### src/rtl/tuner_ctrl_seq_if.sv
`default_nettype none
// ============================================================================
// Module      : tuner_ctrl_seq_if
// Description : Handshake and data bundle between the tuner sequencer and
//               tuner_phy (search trigger, peak list, lock trigger, lock-loss
//               interrupt, resume, selected peak configuration).
// Revision    : 1.0 - initial release
// ============================================================================
interface tuner_ctrl_seq_if #(
    parameter int DAC_WIDTH  = 8,
    parameter int ADC_WIDTH  = 8,
    parameter int NUM_TARGET = 8
);
    localparam int c_CNT_W = $clog2(NUM_TARGET) + 1;

    logic                            search_trig_val;
    logic                            search_trig_rdy;
    logic                            search_peaks_val;
    logic                            search_peaks_rdy;
    logic [NUM_TARGET*DAC_WIDTH-1:0] ring_tune_peaks;
    logic [NUM_TARGET*ADC_WIDTH-1:0] pwr_peaks;
    logic [c_CNT_W-1:0]              peaks_cnt;
    logic                            lock_trig_val;
    logic                            lock_trig_rdy;
    logic                            lock_intr_val;
    logic                            lock_intr_rdy;
    logic                            lock_resume_val;
    logic                            lock_resume_rdy;
    logic [ADC_WIDTH-1:0]            cfg_pwr_peak;
    logic [DAC_WIDTH-1:0]            cfg_ring_tune_peak;

    // Sequencer side
    modport master (
        output search_trig_val,  input  search_trig_rdy,
        input  search_peaks_val, output search_peaks_rdy,
        input  ring_tune_peaks,  input  pwr_peaks, input peaks_cnt,
        output lock_trig_val,    input  lock_trig_rdy,
        input  lock_intr_val,    output lock_intr_rdy,
        output lock_resume_val,  input  lock_resume_rdy,
        output cfg_pwr_peak,     output cfg_ring_tune_peak
    );

    // Phy side
    modport slave (
        input  search_trig_val,  output search_trig_rdy,
        output search_peaks_val, input  search_peaks_rdy,
        output ring_tune_peaks,  output pwr_peaks, output peaks_cnt,
        input  lock_trig_val,    output lock_trig_rdy,
        output lock_intr_val,    input  lock_intr_rdy,
        input  lock_resume_val,  output lock_resume_rdy,
        input  cfg_pwr_peak,     input  cfg_ring_tune_peak
    );
endinterface
`default_nettype wire

### src/rtl/tuner_ctrl_seq.sv
`default_nettype none
// ============================================================================
// Module      : tuner_ctrl_seq
// Description : Host-side sequencer for one ring tuner. Triggers a search,
//               picks one peak by index, drives its power/tune code to the
//               phy, triggers lock and services lock-loss interrupts.
//               Optional build macro TUNER_CTRL_RELOCK_EN: a lock-loss
//               interrupt triggers a full re-search/relock, bounded by
//               MAX_RELOCK attempts (error code 4 when exceeded).
// Revision    : 1.0 - initial release
// ============================================================================
module tuner_ctrl_seq #(
    parameter int DAC_WIDTH      = 8,
    parameter int ADC_WIDTH      = 8,
    parameter int NUM_TARGET     = 8,
    parameter int TIMEOUT_CYCLES = 4096,
    parameter int RESUME_DELAY   = 16,
    parameter int MAX_RELOCK     = 3
) (
    input  wire logic                          i_clk,
    input  wire logic                          i_rst_n,
    input  wire logic                          i_start,
    input  wire logic                          i_abort,
    input  wire logic [$clog2(NUM_TARGET)-1:0] i_cfg_target_idx,
    input  wire logic [ADC_WIDTH-1:0]          i_cfg_pwr_min,
    tuner_ctrl_seq_if.master                   phy,
    output logic                               o_busy,
    output logic                               o_locked,
    output logic                               o_err,
    output logic [2:0]                         o_err_code,
    output logic [7:0]                         o_intr_cnt
);
    localparam int c_IDX_W  = $clog2(NUM_TARGET);
    localparam int c_CNT_W  = c_IDX_W + 1;
    localparam int c_WD_MAX = (TIMEOUT_CYCLES > RESUME_DELAY) ? TIMEOUT_CYCLES : RESUME_DELAY;
    localparam int c_WD_W   = $clog2(c_WD_MAX + 1);

    localparam logic [c_WD_W-1:0] c_WD_TIMEOUT_LAST = c_WD_W'(TIMEOUT_CYCLES - 1);
    localparam logic [c_WD_W-1:0] c_WD_RESUME_LAST  = c_WD_W'(RESUME_DELAY);
    localparam logic [c_WD_W-1:0] c_WD_SAT          = {c_WD_W{1'b1}};

    localparam logic [3:0] c_ST_IDLE      = 4'd0;
    localparam logic [3:0] c_ST_S_TRIG    = 4'd1;
    localparam logic [3:0] c_ST_S_WAIT    = 4'd2;
    localparam logic [3:0] c_ST_SELECT    = 4'd3;
    localparam logic [3:0] c_ST_L_TRIG    = 4'd4;
    localparam logic [3:0] c_ST_LOCKED    = 4'd5;
    localparam logic [3:0] c_ST_INTR_WAIT = 4'd6;
    localparam logic [3:0] c_ST_RESUME    = 4'd7;
    localparam logic [3:0] c_ST_ERR       = 4'd8;

    localparam logic [2:0] c_ERR_NONE    = 3'd0;
    localparam logic [2:0] c_ERR_NO_PEAK = 3'd1;
    localparam logic [2:0] c_ERR_LOW_PWR = 3'd2;
    localparam logic [2:0] c_ERR_TIMEOUT = 3'd3;

    logic [3:0]                      r_state;
    logic [3:0]                      w_next;
    logic [2:0]                      w_err_code;
    logic [c_WD_W-1:0]               r_wd;
    logic                            w_wd_expired;
    logic                            w_start_acc;
    logic                            w_intr_acc;
    logic [c_IDX_W-1:0]              r_target_idx;
    logic [ADC_WIDTH-1:0]            r_pwr_min;
    logic [NUM_TARGET*DAC_WIDTH-1:0] r_tune_flat;
    logic [NUM_TARGET*ADC_WIDTH-1:0] r_pwr_flat;
    logic [c_CNT_W-1:0]              r_peaks_cnt;
    logic [DAC_WIDTH-1:0]            w_tune [NUM_TARGET];
    logic [ADC_WIDTH-1:0]            w_pwr  [NUM_TARGET];
    logic [DAC_WIDTH-1:0]            w_sel_tune;
    logic [ADC_WIDTH-1:0]            w_sel_pwr;
    logic [ADC_WIDTH-1:0]            r_cfg_pwr;
    logic [DAC_WIDTH-1:0]            r_cfg_tune;
    logic                            r_lock_trig_val;
    logic                            r_err;
    logic [2:0]                      r_err_code;
    logic [7:0]                      r_intr_cnt;

    assign w_wd_expired = (r_wd == c_WD_TIMEOUT_LAST);
    assign w_start_acc  = ((r_state == c_ST_IDLE) || (r_state == c_ST_ERR)) && (w_next == c_ST_S_TRIG);
    assign w_intr_acc   = (r_state == c_ST_LOCKED) && phy.lock_intr_val && !i_abort;

    // Split the registered peak list into per-peak words
    for (genvar g = 0; g < NUM_TARGET; g++) begin : g_unpack
        assign w_tune[g] = r_tune_flat[g*DAC_WIDTH +: DAC_WIDTH];
        assign w_pwr[g]  = r_pwr_flat[g*ADC_WIDTH +: ADC_WIDTH];
    end

    assign w_sel_tune = w_tune[r_target_idx];
    assign w_sel_pwr  = w_pwr[r_target_idx];

`ifdef TUNER_CTRL_RELOCK_EN
    localparam int                c_RL_W        = $clog2(MAX_RELOCK + 2);
    localparam logic [c_RL_W-1:0] c_RL_MAX      = c_RL_W'(MAX_RELOCK);
    localparam logic [2:0]        c_ERR_RELOCK  = 3'd4;

    logic [c_RL_W-1:0] r_relock_cnt;
    logic              w_relock_over;

    // One more interrupt once the counter holds MAX_RELOCK exceeds the budget
    assign w_relock_over = (r_relock_cnt >= c_RL_MAX);

    // Relock attempts since the last host start
    always_ff @(posedge i_clk or negedge i_rst_n) begin
        if (!i_rst_n) begin
            r_relock_cnt <= '0;
        end else if (w_start_acc) begin
            r_relock_cnt <= '0;
        end else if (w_intr_acc && !w_relock_over) begin
            r_relock_cnt <= r_relock_cnt + 1'b1;
        end
    end
`else
    // MAX_RELOCK only shapes the relock build; kept so both builds share one parameter list
    if (MAX_RELOCK < 0) begin : g_relock_unused
    end
`endif

    // State register
    always_ff @(posedge i_clk or negedge i_rst_n) begin
        if (!i_rst_n) begin
            r_state <= c_ST_IDLE;
        end else begin
            r_state <= w_next;
        end
    end

    // Next-state decision and the error code recorded on entry to ERR
    always_comb begin
        w_next     = r_state;
        w_err_code = c_ERR_NONE;
        case (r_state)
            c_ST_IDLE: begin
                if (i_start) w_next = c_ST_S_TRIG;
            end
            c_ST_S_TRIG: begin
                if (phy.search_trig_rdy) begin
                    w_next = c_ST_S_WAIT;
                end else if (w_wd_expired) begin
                    w_next     = c_ST_ERR;
                    w_err_code = c_ERR_TIMEOUT;
                end
            end
            c_ST_S_WAIT: begin
                if (phy.search_peaks_val) begin
                    w_next = c_ST_SELECT;
                end else if (w_wd_expired) begin
                    w_next     = c_ST_ERR;
                    w_err_code = c_ERR_TIMEOUT;
                end
            end
            c_ST_SELECT: begin
                if ({1'b0, r_target_idx} >= r_peaks_cnt) begin
                    w_next     = c_ST_ERR;
                    w_err_code = c_ERR_NO_PEAK;
                end else if (w_sel_pwr < r_pwr_min) begin
                    w_next     = c_ST_ERR;
                    w_err_code = c_ERR_LOW_PWR;
                end else begin
                    w_next = c_ST_L_TRIG;
                end
            end
            c_ST_L_TRIG: begin
                if (r_lock_trig_val && phy.lock_trig_rdy) begin
                    w_next = c_ST_LOCKED;
                end else if (w_wd_expired) begin
                    w_next     = c_ST_ERR;
                    w_err_code = c_ERR_TIMEOUT;
                end
            end
            c_ST_LOCKED: begin
                if (phy.lock_intr_val) begin
`ifdef TUNER_CTRL_RELOCK_EN
                    if (w_relock_over) begin
                        w_next     = c_ST_ERR;
                        w_err_code = c_ERR_RELOCK;
                    end else begin
                        w_next = c_ST_S_TRIG;
                    end
`else
                    w_next = c_ST_INTR_WAIT;
`endif
                end
            end
            c_ST_INTR_WAIT: begin
                if (r_wd == c_WD_RESUME_LAST) w_next = c_ST_RESUME;
            end
            c_ST_RESUME: begin
                if (phy.lock_resume_rdy) begin
                    w_next = c_ST_LOCKED;
                end else if (w_wd_expired) begin
                    w_next     = c_ST_ERR;
                    w_err_code = c_ERR_TIMEOUT;
                end
            end
            c_ST_ERR: begin
                if (i_start) w_next = c_ST_S_TRIG;
            end
            default: w_next = c_ST_IDLE;
        endcase
        // Abort wins over any handshake completing in the same cycle
        if (i_abort) begin
            w_next     = c_ST_IDLE;
            w_err_code = c_ERR_NONE;
        end
    end

    // Outputs decoded from the state register or taken straight from registers
    always_comb begin
        phy.search_trig_val    = (r_state == c_ST_S_TRIG);
        phy.search_peaks_rdy   = (r_state == c_ST_S_WAIT);
        phy.lock_trig_val      = r_lock_trig_val;
        phy.lock_intr_rdy      = (r_state == c_ST_LOCKED);
        phy.lock_resume_val    = (r_state == c_ST_RESUME);
        phy.cfg_pwr_peak       = r_cfg_pwr;
        phy.cfg_ring_tune_peak = r_cfg_tune;
        o_locked               = (r_state == c_ST_LOCKED);
        o_busy                 = !((r_state == c_ST_IDLE) || (r_state == c_ST_LOCKED) ||
                                   (r_state == c_ST_ERR));
        o_err                  = r_err;
        o_err_code             = r_err_code;
        o_intr_cnt             = r_intr_cnt;
    end

    // Per-state wait counter: restarts on every state change, saturates otherwise
    always_ff @(posedge i_clk or negedge i_rst_n) begin
        if (!i_rst_n) begin
            r_wd <= '0;
        end else if (w_next != r_state) begin
            r_wd <= '0;
        end else if (r_wd != c_WD_SAT) begin
            r_wd <= r_wd + 1'b1;
        end
    end

    // Host configuration captured when a start is accepted
    always_ff @(posedge i_clk or negedge i_rst_n) begin
        if (!i_rst_n) begin
            r_target_idx <= '0;
            r_pwr_min    <= '0;
        end else if (w_start_acc) begin
            r_target_idx <= i_cfg_target_idx;
            r_pwr_min    <= i_cfg_pwr_min;
        end
    end

    // Peak list captured on an accepted (non-aborted) peak handshake
    always_ff @(posedge i_clk or negedge i_rst_n) begin
        if (!i_rst_n) begin
            r_tune_flat <= '0;
            r_pwr_flat  <= '0;
            r_peaks_cnt <= '0;
        end else if ((r_state == c_ST_S_WAIT) && (w_next == c_ST_SELECT)) begin
            r_tune_flat <= phy.ring_tune_peaks;
            r_pwr_flat  <= phy.pwr_peaks;
            r_peaks_cnt <= phy.peaks_cnt;
        end
    end

    // Selected peak loaded when SELECT passes; held through abort and errors
    always_ff @(posedge i_clk or negedge i_rst_n) begin
        if (!i_rst_n) begin
            r_cfg_pwr  <= '0;
            r_cfg_tune <= '0;
        end else if ((r_state == c_ST_SELECT) && (w_next == c_ST_L_TRIG)) begin
            r_cfg_pwr  <= w_sel_pwr;
            r_cfg_tune <= w_sel_tune;
        end
    end

    // Lock trigger rises one cycle into L_TRIG so cfg is already settled at the phy
    always_ff @(posedge i_clk or negedge i_rst_n) begin
        if (!i_rst_n) begin
            r_lock_trig_val <= 1'b0;
        end else begin
            r_lock_trig_val <= (r_state == c_ST_L_TRIG) && (w_next == c_ST_L_TRIG);
        end
    end

    // Sticky error flag and code, cleared by an accepted start
    always_ff @(posedge i_clk or negedge i_rst_n) begin
        if (!i_rst_n) begin
            r_err      <= 1'b0;
            r_err_code <= c_ERR_NONE;
        end else if (w_start_acc) begin
            r_err      <= 1'b0;
            r_err_code <= c_ERR_NONE;
        end else if ((w_next == c_ST_ERR) && (r_state != c_ST_ERR)) begin
            r_err      <= 1'b1;
            r_err_code <= w_err_code;
        end
    end

    // Saturating count of serviced lock-loss interrupts
    always_ff @(posedge i_clk or negedge i_rst_n) begin
        if (!i_rst_n) begin
            r_intr_cnt <= '0;
        end else if (w_intr_acc && (r_intr_cnt != 8'hFF)) begin
            r_intr_cnt <= r_intr_cnt + 1'b1;
        end
    end
endmodule
`default_nettype wire

### src/flat_wrapper.sv
// flat-port wrapper written by rule: the top's interface ports become plain ports
module tuner_ctrl_seq_flat 
#(
    parameter int DAC_WIDTH      = 8,
    parameter int ADC_WIDTH      = 8,
    parameter int NUM_TARGET     = 8,
    parameter int TIMEOUT_CYCLES = 4096,
    parameter int RESUME_DELAY   = 16,
    parameter int MAX_RELOCK     = 3
)
  (i_clk, i_rst_n, i_start, i_abort, i_cfg_target_idx, i_cfg_pwr_min, o_busy, o_locked, o_err, o_err_code, o_intr_cnt, phy_search_trig_val, phy_search_trig_rdy, phy_search_peaks_val, phy_search_peaks_rdy, phy_ring_tune_peaks, phy_pwr_peaks, phy_peaks_cnt, phy_lock_trig_val, phy_lock_trig_rdy, phy_lock_intr_val, phy_lock_intr_rdy, phy_lock_resume_val, phy_lock_resume_rdy, phy_cfg_pwr_peak, phy_cfg_ring_tune_peak);
  tuner_ctrl_seq_if #(.DAC_WIDTH(DAC_WIDTH), .ADC_WIDTH(ADC_WIDTH), .NUM_TARGET(NUM_TARGET)) phy_i ();
  input  wire logic i_clk;
  input  wire logic i_rst_n;
  input  wire logic i_start;
  input  wire logic i_abort;
  input  wire logic [$clog2(NUM_TARGET)-1:0] i_cfg_target_idx;
  input  wire logic [ADC_WIDTH-1:0] i_cfg_pwr_min;
  output logic o_busy;
  output logic o_locked;
  output logic o_err;
  output logic [2:0] o_err_code;
  output logic [7:0] o_intr_cnt;
  output wire logic [$bits(phy_i.search_trig_val)-1:0] phy_search_trig_val;
  input wire logic [$bits(phy_i.search_trig_rdy)-1:0] phy_search_trig_rdy;
  input wire logic [$bits(phy_i.search_peaks_val)-1:0] phy_search_peaks_val;
  output wire logic [$bits(phy_i.search_peaks_rdy)-1:0] phy_search_peaks_rdy;
  input wire logic [$bits(phy_i.ring_tune_peaks)-1:0] phy_ring_tune_peaks;
  input wire logic [$bits(phy_i.pwr_peaks)-1:0] phy_pwr_peaks;
  input wire logic [$bits(phy_i.peaks_cnt)-1:0] phy_peaks_cnt;
  output wire logic [$bits(phy_i.lock_trig_val)-1:0] phy_lock_trig_val;
  input wire logic [$bits(phy_i.lock_trig_rdy)-1:0] phy_lock_trig_rdy;
  input wire logic [$bits(phy_i.lock_intr_val)-1:0] phy_lock_intr_val;
  output wire logic [$bits(phy_i.lock_intr_rdy)-1:0] phy_lock_intr_rdy;
  output wire logic [$bits(phy_i.lock_resume_val)-1:0] phy_lock_resume_val;
  input wire logic [$bits(phy_i.lock_resume_rdy)-1:0] phy_lock_resume_rdy;
  output wire logic [$bits(phy_i.cfg_pwr_peak)-1:0] phy_cfg_pwr_peak;
  output wire logic [$bits(phy_i.cfg_ring_tune_peak)-1:0] phy_cfg_ring_tune_peak;
  assign phy_search_trig_val = phy_i.search_trig_val;
  assign phy_i.search_trig_rdy = phy_search_trig_rdy;
  assign phy_i.search_peaks_val = phy_search_peaks_val;
  assign phy_search_peaks_rdy = phy_i.search_peaks_rdy;
  assign phy_i.ring_tune_peaks = phy_ring_tune_peaks;
  assign phy_i.pwr_peaks = phy_pwr_peaks;
  assign phy_i.peaks_cnt = phy_peaks_cnt;
  assign phy_lock_trig_val = phy_i.lock_trig_val;
  assign phy_i.lock_trig_rdy = phy_lock_trig_rdy;
  assign phy_i.lock_intr_val = phy_lock_intr_val;
  assign phy_lock_intr_rdy = phy_i.lock_intr_rdy;
  assign phy_lock_resume_val = phy_i.lock_resume_val;
  assign phy_i.lock_resume_rdy = phy_lock_resume_rdy;
  assign phy_cfg_pwr_peak = phy_i.cfg_pwr_peak;
  assign phy_cfg_ring_tune_peak = phy_i.cfg_ring_tune_peak;
  tuner_ctrl_seq #(.DAC_WIDTH(DAC_WIDTH), .ADC_WIDTH(ADC_WIDTH), .NUM_TARGET(NUM_TARGET), .TIMEOUT_CYCLES(TIMEOUT_CYCLES), .RESUME_DELAY(RESUME_DELAY), .MAX_RELOCK(MAX_RELOCK)) u_core (.i_clk(i_clk), .i_rst_n(i_rst_n), .i_start(i_start), .i_abort(i_abort), .i_cfg_target_idx(i_cfg_target_idx), .i_cfg_pwr_min(i_cfg_pwr_min), .phy(phy_i), .o_busy(o_busy), .o_locked(o_locked), .o_err(o_err), .o_err_code(o_err_code), .o_intr_cnt(o_intr_cnt));
endmodule
### config.mk
export PLATFORM = ihp-sg13g2
export DESIGN_NAME = tuner_ctrl_seq_flat
export DESIGN_NICKNAME = d
export VERILOG_FILES = /design/src/rtl/tuner_ctrl_seq_if.sv /design/src/rtl/tuner_ctrl_seq.sv /design/src/flat_wrapper.sv
export SDC_FILE = /design/constraint.sdc
export NUM_CORES = 1
export LEC_CHECK = 0
export ABC_AREA = 0
export BUFFER_PORTS_ARGS = -buffer_cell sg13g2_buf_2
export CAP_MARGIN = 20
export CORE_ASPECT_RATIO = 2
export CORE_MARGIN = 22
export CORE_UTILIZATION = 45
export CTS_CLUSTER_DIAMETER = 100
export DETAILED_ROUTE_END_ITERATION = 7
export PLACE_DENSITY_LB_ADDON = 0.12
export SYNTH_ARGS = -nofsm -noshare
export SYNTH_HDL_FRONTEND = slang
export SYNTH_SLANG_ARGS = --single-unit
### constraint.sdc
create_clock -name i_clk -period 4.03 [get_ports i_clk]
set_input_delay 0.806 -clock i_clk [delete_from_list [all_inputs] [get_ports i_clk]]
set_output_delay 0.806 -clock i_clk [all_outputs]
set_load 0.02 [all_outputs]
== Word-level counts from Yosys, hierarchy flattened ==
Cells that the tools add are included.
Widths: inputs -> output; s select.

* Bits in read-only memories: 0
* Memories kept: 0
* Bits in latches: 0
* Output and inout port bits: 35
* RAM bits: 0
* Register bits: 189

* Divide/modulo/power cells: 0
* Muxes and demuxes: 33
* Bitwise logic cells: 1
* Shift-type cells: 0
* $add $sub $neg: 2
* Order comparisons: 3
* $mul: 0
* Equality and inequality tests: 18
* Reduce and logical (&&, ||, !) cells: 18

{| class="wikitable"
|+ Operators with widths
! operator !! count
|-
| $bmux 8 s3 || 2
|-
| $mux 4 || 11
|-
| $mux 8 || 4
|-
| $pmux 4 s8 || 1
|-
| $mux 13 || 2
|-
| $mux 3 || 8
|-
| $eq 4x3->1 const B || 5
|-
| $pmux 3 s5 || 1
|-
| $add 13x1->13 const B || 1
|-
| $eq 13x12->1 const B || 1
|-
| $eq 13x5->1 const B || 1
|-
| $ne 13x13->1 const B || 1
|-
| $eq 4x2->1 const B || 3
|-
| $logic_and 1x1->1 || 9
|-
| $add 8x1->8 const B || 1
|-
| $eq 4x1->1 const B || 2
|-
| $eq 4x4->1 const B || 2
|-
| $lt 8x8->1 || 1
|-
| $ne 8x8->1 const B || 1
|-
| $ge 3x4->1 || 1
|-
| $ge 4x4->1 const B || 1
|-
| $logic_not 4->1 || 1
|-
| $mux 2 || 2
|-
| $ne 4x4->1 || 1
|-
| other kinds (7) || 12
|}

== Longest topological paths before layout ==
Gate-level depths: netlist of the first run.

* Word-level depth: 13
* Gate-level depth with buffers: 13
* Mapped depth without buffers: 9

== Worst setup path after synthesis of the first run ==
Ideal clock, no wire load.

* Kind: input -> register
* Start point: in phy_search_peaks_val
* End point: reg u_core.r_wd[11]
* Arrival time: 1.800 ns
* Buffers on the path: 2
* Stages: 10
* Path slack: 2.106 ns
* Cell sequence: nand3b_1 a21oi_1 a21o_1 nor4_2 a21o_1 a221oi_1 or3_1 buf_2 buf_4 a21oi_1

* Word-level cells in the longest chain between the ends: 5
* Elaborated cells between the ends (all ways): 6
* Classes of those cells: 1 x eq/ne; 4 x mux; 1 x reduce/logical

{| class="wikitable"
|+ RTL lines
! item !! line !! text
|-
| from (decl) || flat_wrapper.sv:26 || <nowiki>input wire logic [$bits(phy_i.search_peaks_val)-1:0] phy_search_peaks_val;</nowiki>
|-
| $mux 4 * || tuner_ctrl_seq.sv:146 || <nowiki>if (phy.search_peaks_val) begin</nowiki>
|-
| $pmux 4 s8 * || tuner_ctrl_seq.sv:133 || <nowiki>case (r_state)</nowiki>
|-
| $mux 4 * || tuner_ctrl_seq.sv:203 || <nowiki>if (i_abort) begin</nowiki>
|-
| $ne 4x4->1 * || tuner_ctrl_seq.sv:230 || <nowiki>end else if (w_next != r_state) begin</nowiki>
|-
| $mux 13 / $reduce_bool 2->1 (equally long branches) || n/a ||
|-
| to (signal assigned) || tuner_ctrl_seq.sv:233 || <nowiki>r_wd <= r_wd + 1'b1;</nowiki>
|-
| to (decl) || tuner_ctrl_seq.sv:60 || <nowiki>logic [c_WD_W-1:0] r_wd;</nowiki>
|}

Every way passes the cells marked *; elsewhere a longest branch is shown, timed or not.
A chain may end at the register's enable or synchronous reset.

== Worst setup path after layout of the first run ==
* Start point: reg u_core.r_wd[5]
* End point: reg u_core.r_pwr_flat[52]

* Word-level cells in the longest chain between the ends: 7
* Elaborated cells between the ends (all ways): 12
* Classes of those cells: 3 x eq/ne; 8 x mux; 1 x reduce/logical

{| class="wikitable"
|+ RTL lines
! item !! line !! text
|-
| $eq 13x12->1 || tuner_ctrl_seq.sv:80 || <nowiki>assign w_wd_expired = (r_wd == c_WD_TIMEOUT_LAST);</nowiki>
|-
| $mux 4 || n/a ||
|-
| $mux 4, on equally long branches || n/a ||
|-
| $pmux 4 s8 * || tuner_ctrl_seq.sv:133 ||
|-
| $mux 4 * || tuner_ctrl_seq.sv:203 ||
|-
| $eq 4x2->1 * || tuner_ctrl_seq.sv:254 || <nowiki>end else if ((r_state == c_ST_S_WAIT) && (w_next == c_ST_SELECT)) begin</nowiki>
|-
| $logic_and 1x1->1 * || tuner_ctrl_seq.sv:254 ||
|-
| to (signal assigned) || tuner_ctrl_seq.sv:256 || <nowiki>r_pwr_flat <= phy.pwr_peaks;</nowiki>
|-
| to (decl) || tuner_ctrl_seq.sv:67 || <nowiki>logic [NUM_TARGET*ADC_WIDTH-1:0] r_pwr_flat;</nowiki>
|}

Marked as above.

==> out/metrics.csv, run 1 <==
metric,value,unit
cts_resized,0,
yosys_register_bits,188,
fp.dieW,180,um
setup_tns,0,ns
clk_latency,0.37,ns
max_freq,351,MHz
peakVddDrop,6.30,mV
outcome,finished with violations,
wirelength_metal2,18900,um
antenna_cells,0,
ioPinCount,187,
powerDensity,386,nW/um^2
dpl.hpwl,28400,um
gp_congestion,0.588,
cp_max_fo,8,
slew_headroom,0.741,
cts_tree,built,
drive_gt1_frac,0.266,
vias_per_cell,6.48,
ctsHoldBuffers,0,
grt_antenna_before_repair,1,
synthCells,657,
tap_cells,0,
grt_pass1_vias,6701,
critPathKind,flip-flop to flip-flop,
drv_cap,0,
hold_violations,0,
yosys.area.top_type,dfrbpq_1,
min_path_type,flip-flop to flip-flop,
num_rows,71,
initial_core_util,0.455,
grt_max_degree,17,
cp.arrival,3.10,ns
netlist_area,16500,um^2
postLayoutCoreUtil,0.535,
path_clk_slew,0.03,ns
ant_nets,0,
cts_sinks,188,
required,4.28,ns
final_nets,1085,
violations,fanout limit,
dieArea,56600,um^2
layout_setup_ws,1.18,ns
synth_warnings,1,
rsz0062_at_grt,no,
syn_to_final_growth,17.6,%
endpoint_kind,flip-flop,
root_buffer,buf_8,
io_buffers,185,
place_inst,882,
finalCritPeriodShare,0.708,
ys_seq_area_frac,0.557,
instances_no_fill,935,
worst_setup_path_start_kind,flip-flop,
h-tree-depth,5,
fin_crit,2.85,ns
layout_common_cells,"buf_2 (189), dfrbpq_1 (188), mux2_1 (170), buf_1 (79), buf_8 (33)",
grt_usage,0.0838,
post-place-ws,1.02,ns
final_common_cell,buf_2,
grt_pass1_wl,51200,um
drc_errors,0,
syn_nets,809,
synthDistinctLibCells,37,
die-height,315,um
cts_setup_buffers,0,
skew,0.00543,ns
tightest_slew,0.650,ns
routed-wl-metal4,628,um
core_region_area,36300,um^2
synth_top_area_frac,0.557,
syn_avg_cell_area,25.2,um^2
dr_total_vias,6060,
slew_viol_final,0,
cts_buffer_depth,3,
route.metal3.wl,15300,um
drt_iter0_drc,319,
synth_flop_cell,dfrbpq_1,
wirelength,34800,um
yosys-top-cells-area,"dfrbpq_1 (56%), mux2_1 (19%), mux4_1 (7.1%), buf_8 (2.3%), buf_16 (2.2%)",
setup_violations,0,
p_leak,1190,nW
drv_fanout,1,
cts_buffers,49,
grt_overflow,0,
wl_per_cell,37.3,um
firstDrtPassIters,4,
[worst max-delay path, cell delays in order, from the launching register on]
cell and delay, ns:
dfrbpq_1 0.24, nand4_1 0.22, nor4_2 0.30, nand2_2 0.15
o21ai_1 0.25, inv_2 0.07, nor4_2 0.55, buf_2 0.28
buf_1 0.22, buf_1 0.25, mux2_1 0.21
[logic make-up (layout without fill, tap and decap cells)]
family / Yosys count / count (layout) / share of synthesized area
DFF: 188 / 188 / 0.557
other: 1 / 1 / 0.000439
muxes: 204 / 204 / 0.262
AOI/OAI and AO/OA: 62 / 62 / 0.0365
xor gates and xnor gates: 15 / 15 / 0.0132
and+or+nand+nor: 124 / 124 / 0.0692
buffers and inverters: 63 / 341 / 0.0618
[synth_stat cells, types with 8 or more instances]
cell,n
inv_1,18
a21oi_1,29
nand2_1,23
nor2_1,20
buf_8,16
nand3_1,14
mux4_1,31
buf_2,9
mux2_1,170
o21ai_1,22
nor3_1,10
buf_16,8
xnor2_1,9
buf_1,8
nor2b_1,13
dfrbpq_1,188
nand2b_1,10
[stage by stage]
stage / instance area (um^2) / total power [mW] / hold WS, ns
after CTS: 19400 / 7.56 / 0.292
after floorplan: 16500 / 5.25 / 0.280
after global routing: 19400 / 7.82 / 0.314
final: 19400 / 7.50 / 0.289
after detailed placement: 17900 / 5.79 / 0.284
after global placement: 17900 / 5.74 / 0.285
[path summary, 6_finish.rpt]
kind                                       from                         end  slack [ns]  depth (start not counted)
hold reg to reg            u_core.o_intr_cnt[5]        u_core.o_intr_cnt[5]        0.29                          1
setup / recovery                 u_core.r_wd[5]       u_core.r_pwr_flat[52]        1.18                         10
max in group asynchronous               i_rst_n  u_core.phy.cfg_pwr_peak[2]        2.27                          5
setup reg to reg                 u_core.r_wd[5]       u_core.r_pwr_flat[52]        1.18                         10
min in group asynchronous               i_rst_n       u_core.r_pwr_flat[47]        0.84                          2
hold / removal             u_core.o_intr_cnt[5]        u_core.o_intr_cnt[5]        0.29                          1
[state kept, by name, indices dropped and copies added, names as in the netlist]
name                           cells
u_core.phy.cfg_pwr_peak            8
u_core.r_tune_flat                64
u_core.r_wd                       13
u_core.r_target_idx                3
u_core.r_pwr_min                   8
u_core.r_pwr_flat                 64
u_core.o_err                       1
u_core.r_peaks_cnt                 4
u_core.r_state                     4
u_core.phy.lock_trig_val           1
u_core.o_intr_cnt                  8
u_core.phy.cfg_ring_tune_peak      8
u_core.o_err_code                  2
[layer usage]
layer,GRT usage,share of wire,up-vias
Metal5,0,0,-
Metal4,0.000716,0.018,0
Metal3,0.127,0.44,98
Metal2,0.217,0.54,2842
Metal1,-,-,3120
[power breakdown]
group          switching (mW)  total (mW)  internal (mW)
clock network           0.572        1.75           1.18
registers               0.306        3.91           3.60
logic                   0.781        1.84           1.06
[area by class of cell]
cell class	count	area, um^2
Clock buffer	49	1500
Clock inverter	4	21.8
Fill cell	1951	16900
Inverter	20	112
Multi-Input combinational cell	405	6290
Sequential cell	188	9210
Tie cell	1	7.26
Timing Repair Buffer	268	2290
Power figures use the tool's default switching activity.
==> run 2: changes to the inputs <==
==> constraint.sdc (replaced) <==
create_clock -name i_clk -period 2.55 [get_ports i_clk]
set_input_delay 0.51 -clock i_clk [delete_from_list [all_inputs] [get_ports i_clk]]
set_output_delay 0.51 -clock i_clk [all_outputs]
set_load 0.02 [all_outputs]
==> run 2 against run 1 <==
The run still ends with fanout limit unresolved. Non-clock buffer count grew 3. Hold slack improved by 0.012 ns. Die area stayed put. Critical endpoint is now u_core.r_pwr_flat[44]. Largest power group unchanged.
==> out/metrics.csv, run 2 (same netlist as run 1, synthesis figures left out) <==
metric,value,unit
tightest_slew,0.419,ns
clockPowerShare,0.234,
endpoint_kind,flip-flop,
p_switching,2.67,mW
cts_buffer_depth,3,
dieArea,56600,um^2
cpMaxStageDelayCell,nor4_2,
drv_fanout,1,
finalCritPeriodShare,0.904,
min-delay-start,phy_peaks_cnt[3],
path_clk_slew,0.03,ns
root_buffer,buf_8,
final_nets,1088,
cp_max_fo,8,
outcome,finished with violations,
seq_power_share,0.523,
max_freq,434,MHz
antenna_cells,0,
required,2.80,ns
die-height,315,um
skew,0.00647,ns
drt_iter0_drc,286,
drc_errors,0,
grt_antenna_before_repair,0,
p_leak,1190,nW
pwr-share-comb,0.243,
num_rows,71,
cts_resized,0,
power,11.9,mW
cp.arrival,2.56,ns
tap_cells,0,
ioPinCount,187,
p_sw_frac,0.224,
min_path_type,input pin to flip-flop,
ctsHoldBuffers,0,
clk_latency,0.38,ns
cts_setup_buffers,0,
rsz0062_at_grt,no,
grt_pass1_wl,53100,um
critPathLaunch,u_core.r_wd[6],
setup_tns,0,ns
worstPathCellList,nand4_1 -> nor4_2 -> nand2_2 -> o21ai_1 -> inv_2 -> nor4_2 -> buf_8 -> buf_2 -> buf_1 -> mux2_1,
worst_setup_path_start_kind,flip-flop,
wl_per_cell,38.7,um
core_region_area,36300,um^2
slew_headroom,0.833,
peakVddDrop,7.75,mV
cts_buffers,49,
grt_usage,0.0875,
cts_tree,built,
powerDensity,611,nW/um^2
violations,fanout limit,
slew_viol_final,0,
setup_violations,0,
grt_max_degree,17,
instances_no_fill,938,
cts_sinks,188,
ant_nets,0,
grt_pass1_vias,6828,
dr_total_vias,6126,
reg_top3,"u_core.r_pwr_flat: 64 flops, u_core.r_tune_flat: 64 flops, u_core.r_wd: 13 flops",
critPathTopFamily,simple AND/OR/NAND/NOR gates,
dpl.hpwl,29800,um
p_int,9.23,mW
wirelength,36300,um
place_inst,885,
crit_top_cell,nor4_2,
firstDrtPassIters,4,
critPathBufInv,4,
io_buffers,185,
drive_gt1_frac,0.271,
r2r_start,u_core.r_wd[6],
fillers,1924,
fp.dieW,180,um
grt_overflow,0,
critPathKind,flip-flop to flip-flop,
initial_core_util,0.455,
final_common_cell,buf_2,
drv_cap,0,
h-tree-depth,5,
layout_common_cells,"buf_2 (193), dfrbpq_1 (188), mux2_1 (170), buf_1 (77), buf_8 (34)",
gp_congestion,0.593,
critPathMaxStageDelay,0.27,ns
vias_per_cell,6.53,
syn_to_final_growth,17.8,%
fin_crit,2.30,ns
hold_violations,0,
run 2: worst paths after layout:
check	to	slack, ns	cells after the start
max	u_core.r_pwr_flat[44]	0.25	10
max in group asynchronous	u_core.o_intr_cnt[4]	1.44	4
min in group asynchronous	u_core.phy.cfg_ring_tune_peak[5]	0.50	2
min reg2reg	u_core.o_intr_cnt[5]	0.30	1
max reg2reg	u_core.r_pwr_flat[44]	0.25	10
min	u_core.r_peaks_cnt[3]	0.30	3
run 2: layout make-up:
cell class | count | area [um^2] | area share
sequential | 188 | 9210 | 0.473
multi-input combinational | 405 | 6290 | 0.323
tie | 1 | 7.26 | 0.000373
inverter | 20 | 112 | 0.00577
timing repair buffer | 271 | 2330 | 0.120
clock inverter | 4 | 21.8 | 0.00112
clock buffer | 49 | 1500 | 0.0772
run 2: layer usage:
layer,track usage,up-vias,routed length [um]
Metal1,-,3125,-
Metal2,0.228,2905,20000
Metal4,0.00334,2,695
Metal5,0,-,1
Metal3,0.129,94,15600
run 2: worst reg2reg max path: stages, from the launching register on:
cell and delay [ns]:
dfrbpq_1 0.23, nand4_1 0.22, nor4_2 0.27, nand2_2 0.18
o21ai_1 0.27, inv_2 0.07, nor4_2 0.17, buf_8 0.13
buf_2 0.16, buf_1 0.25, mux2_1 0.22
run 2: stage by stage:
step | util | worst slack [ns] | cell area (um^2) | hold WS [ns]
floorplan | - | 0.805 | 16500 | 0.280
global placement | 0.494 | 0.277 | 18000 | 0.286
detailed placement | 0.494 | 0.232 | 18000 | 0.292
CTS | 0.536 | 0.200 | 19500 | 0.281
global route | 0.536 | 0.0124 | 19500 | 0.280
finish | 0.536 | 0.246 | 19500 | 0.302
run 2: power by group through the flow:
stage          clock [mW]  sequential, mW  combinational [mW]
2_1_floorplan           0            6.06                2.24
3_3_place_gp            0            6.27                2.85
3_5_place_dp            0            6.27                2.91
4_1_cts              2.82            6.25                2.91
5_1_grt              2.94            6.33                3.12
6_report             2.79            6.22                2.89
==> run 3: changes to the inputs <==
--- a/config.mk
+++ b/config.mk
@@ -13,7 +13,7 @@
 export CORE_UTILIZATION = 45
 export CTS_CLUSTER_DIAMETER = 100
 export DETAILED_ROUTE_END_ITERATION = 7
-export PLACE_DENSITY_LB_ADDON = 0.12
+export PLACE_DENSITY = 0.71
 export SYNTH_ARGS = -nofsm -noshare
 export SYNTH_HDL_FRONTEND = slang
 export SYNTH_SLANG_ARGS = --single-unit
==> constraint.sdc (replaced) <==
create_clock -name i_clk -period 2.1 [get_ports i_clk]
set_input_delay 0.42 -clock i_clk [delete_from_list [all_inputs] [get_ports i_clk]]
set_output_delay 0.42 -clock i_clk [all_outputs]
set_load 0.02 [all_outputs]
==> run 3 against run 2 <==
The run still ends with fanout limit unresolved. Design area is 1.2% higher. Routed wire length is 6.0% lower. Die area did not move. Sequential share of layout area decreased by 0.56 points. Clock-buffer cell count unchanged. Non-clock buffer count increased by 15.
==> out/metrics.csv, run 3 (same netlist as run 1, synthesis figures left out) <==
metric,value,unit
outcome,finished with violations,
violations,fanout limit,
critPathMaxStageDelay,0.48,ns
wirelength,34100,um
peakVddDrop,11.8,mV
initial_core_util,0.455,
power,14.4,mW
setup_violations,0,
drv_cap,0,
fillers,1898,
critPathTopFamily,simple AND/OR/NAND/NOR gates,
multiInputGateArea,6290,um^2
pwr-share-comb,0.242,
cp.arrival,2.22,ns
cts_sinks,188,
dieArea,56600,um^2
seq_power_share,0.523,
antenna_cells,0,
hold_violations,0,
worstPathCellList,buf_1 -> nand2b_1 -> nor4_1 -> and4_2 -> nor4_2 -> nor4_1 -> buf_1 -> mux2_1,
gp_congestion,0.573,
slew_viol_final,0,
powerDensity,730,nW/um^2
routed.top_layer,Metal4,
clk_latency,0.38,ns
dr_total_vias,5891,
register_area,9210,um^2
ant_nets,0,
cts_buffer_depth,3,
routed-wl-metal4,333,um
io_buffers,185,
path_clk_slew,0.03,ns
p_int,11.3,mW
critPathBufInv,2,
finalCritPeriodShare,0.933,
syn_to_final_growth,19.3,%
slew_headroom,0.763,
die-height,315,um
grt_pass1_wl,49600,um
cts_tree,built,
drc_errors,0,
wl_per_cell,35.8,um
cp_max_fo,7,
grt_usage,0.0820,
endpoint_kind,flip-flop,
layout_common_cells,"buf_2 (205), dfrbpq_1 (188), mux2_1 (170), buf_1 (72), buf_8 (39)",
p_sw_frac,0.218,
required,2.36,ns
reg_top3,"u_core.r_pwr_flat: 64 flops, u_core.r_tune_flat: 64 flops, u_core.r_wd: 13 flops",
ioPinCount,187,
grt_pass1_vias,6495,
firstDrtPassIters,4,
tap_cells,0,
core_region_area,36300,um^2
clockPowerShare,0.235,
skew,0.0119,ns
grt_overflow,0,
route.metal3.wl,14500,um
drive_gt1_frac,0.288,
cts_resized,0,
post-place-ws,0.0487,ns
final_nets,1103,
max_freq,510,MHz
grt_antenna_before_repair,0,
min_path_type,input pin to flip-flop,
root_buffer,buf_8,
h-tree-depth,5,
vias_per_cell,6.18,
wirelength_metal2,19300,um
cts_buffers,49,
tightest_slew,0.594,ns
fp.dieW,180,um
worst_setup_path_start_kind,flip-flop,
grt_max_degree,17,
cpMaxStageDelayCell,nor4_1,
drt_iter0_drc,248,
rsz0062_at_grt,no,
p_leak,1190,nW
layout_setup_ws,0.140,ns
fin_crit,1.96,ns
dpl.hpwl,27700,um
p_switching,3.13,mW
setup_tns,0,ns
final_common_cell,buf_2,
drv_fanout,1,
num_rows,71,
critPathKind,flip-flop to flip-flop,
## run 3: final cells by class
type	instances	share of cell area
flip-flops and latches	188	0.467
clock inverters	4	0.00110
tie cells	1	0.000368
repair buffers	286	0.130
multi-input cells	405	0.319
inverters	20	0.00571
clock buffers	49	0.0763
## run 3: final timing paths
path	slack, ns	from	cells past startpoint	endpoint
max in group asynchronous	1.14	i_rst_n	4	u_core.r_pwr_flat[5]
worst min-delay path	0.21	i_cfg_pwr_min[4]	3	u_core.r_pwr_min[4]
worst max-delay path	0.14	u_core.r_state[0]	8	u_core.r_target_idx[1]
worst min register to register	0.30	u_core.o_err_code[0]	2	u_core.o_err_code[0]
worst max register to register	0.14	u_core.r_state[0]	8	u_core.r_target_idx[1]
min in group asynchronous	0.40	i_rst_n	2	u_core.phy.cfg_pwr_peak[1]
## run 3: per-stage QoR
step	util	instance area (um^2)	hold slack, ns	cells
2_1_floorplan	-	16500	0.280	657
3_3_place_gp	0.499	18100	0.283	896
3_5_place_dp	0.499	18100	0.294	896
4_1_cts	0.541	19700	0.169	949
5_1_grt	0.543	19700	0.168	953
6_report	0.543	19700	0.210	953
## run 3: repair_timing
item | in CTS | in global routing
hold buffers | 0 | 0
setup buffers | 0 | 4
setup endpoints to repair | 0 | 25
## run 3: per-layer routing
metal   GRT usage  vias up
Metal5          0        -
Metal4          0        0
Metal3      0.122       63
Metal2      0.215     2676
Metal1          -     3152
## run 3: worst min-delay path, delay by kind of cell
family	cells	cell delay, ns
AO/OA/AOI/OAI	1	0.04
buffers and inverters	1	0.06
AND/OR/NAND/NOR	1	0.03
## run 3: power by group through the flow
| stage | Combinational [mW] | Clock (mW) | Sequential (mW) |
|---|---|---|---|
| 2_1_floorplan | 2.72 | 0 | 7.35 |
| 3_3_place_gp | 3.41 | 0 | 7.61 |
| 3_5_place_dp | 3.48 | 0 | 7.59 |
| 4_1_cts | 3.49 | 3.42 | 7.56 |
| 5_1_grt | 3.75 | 3.58 | 7.66 |
| 6_report | 3.48 | 3.39 | 7.53 |
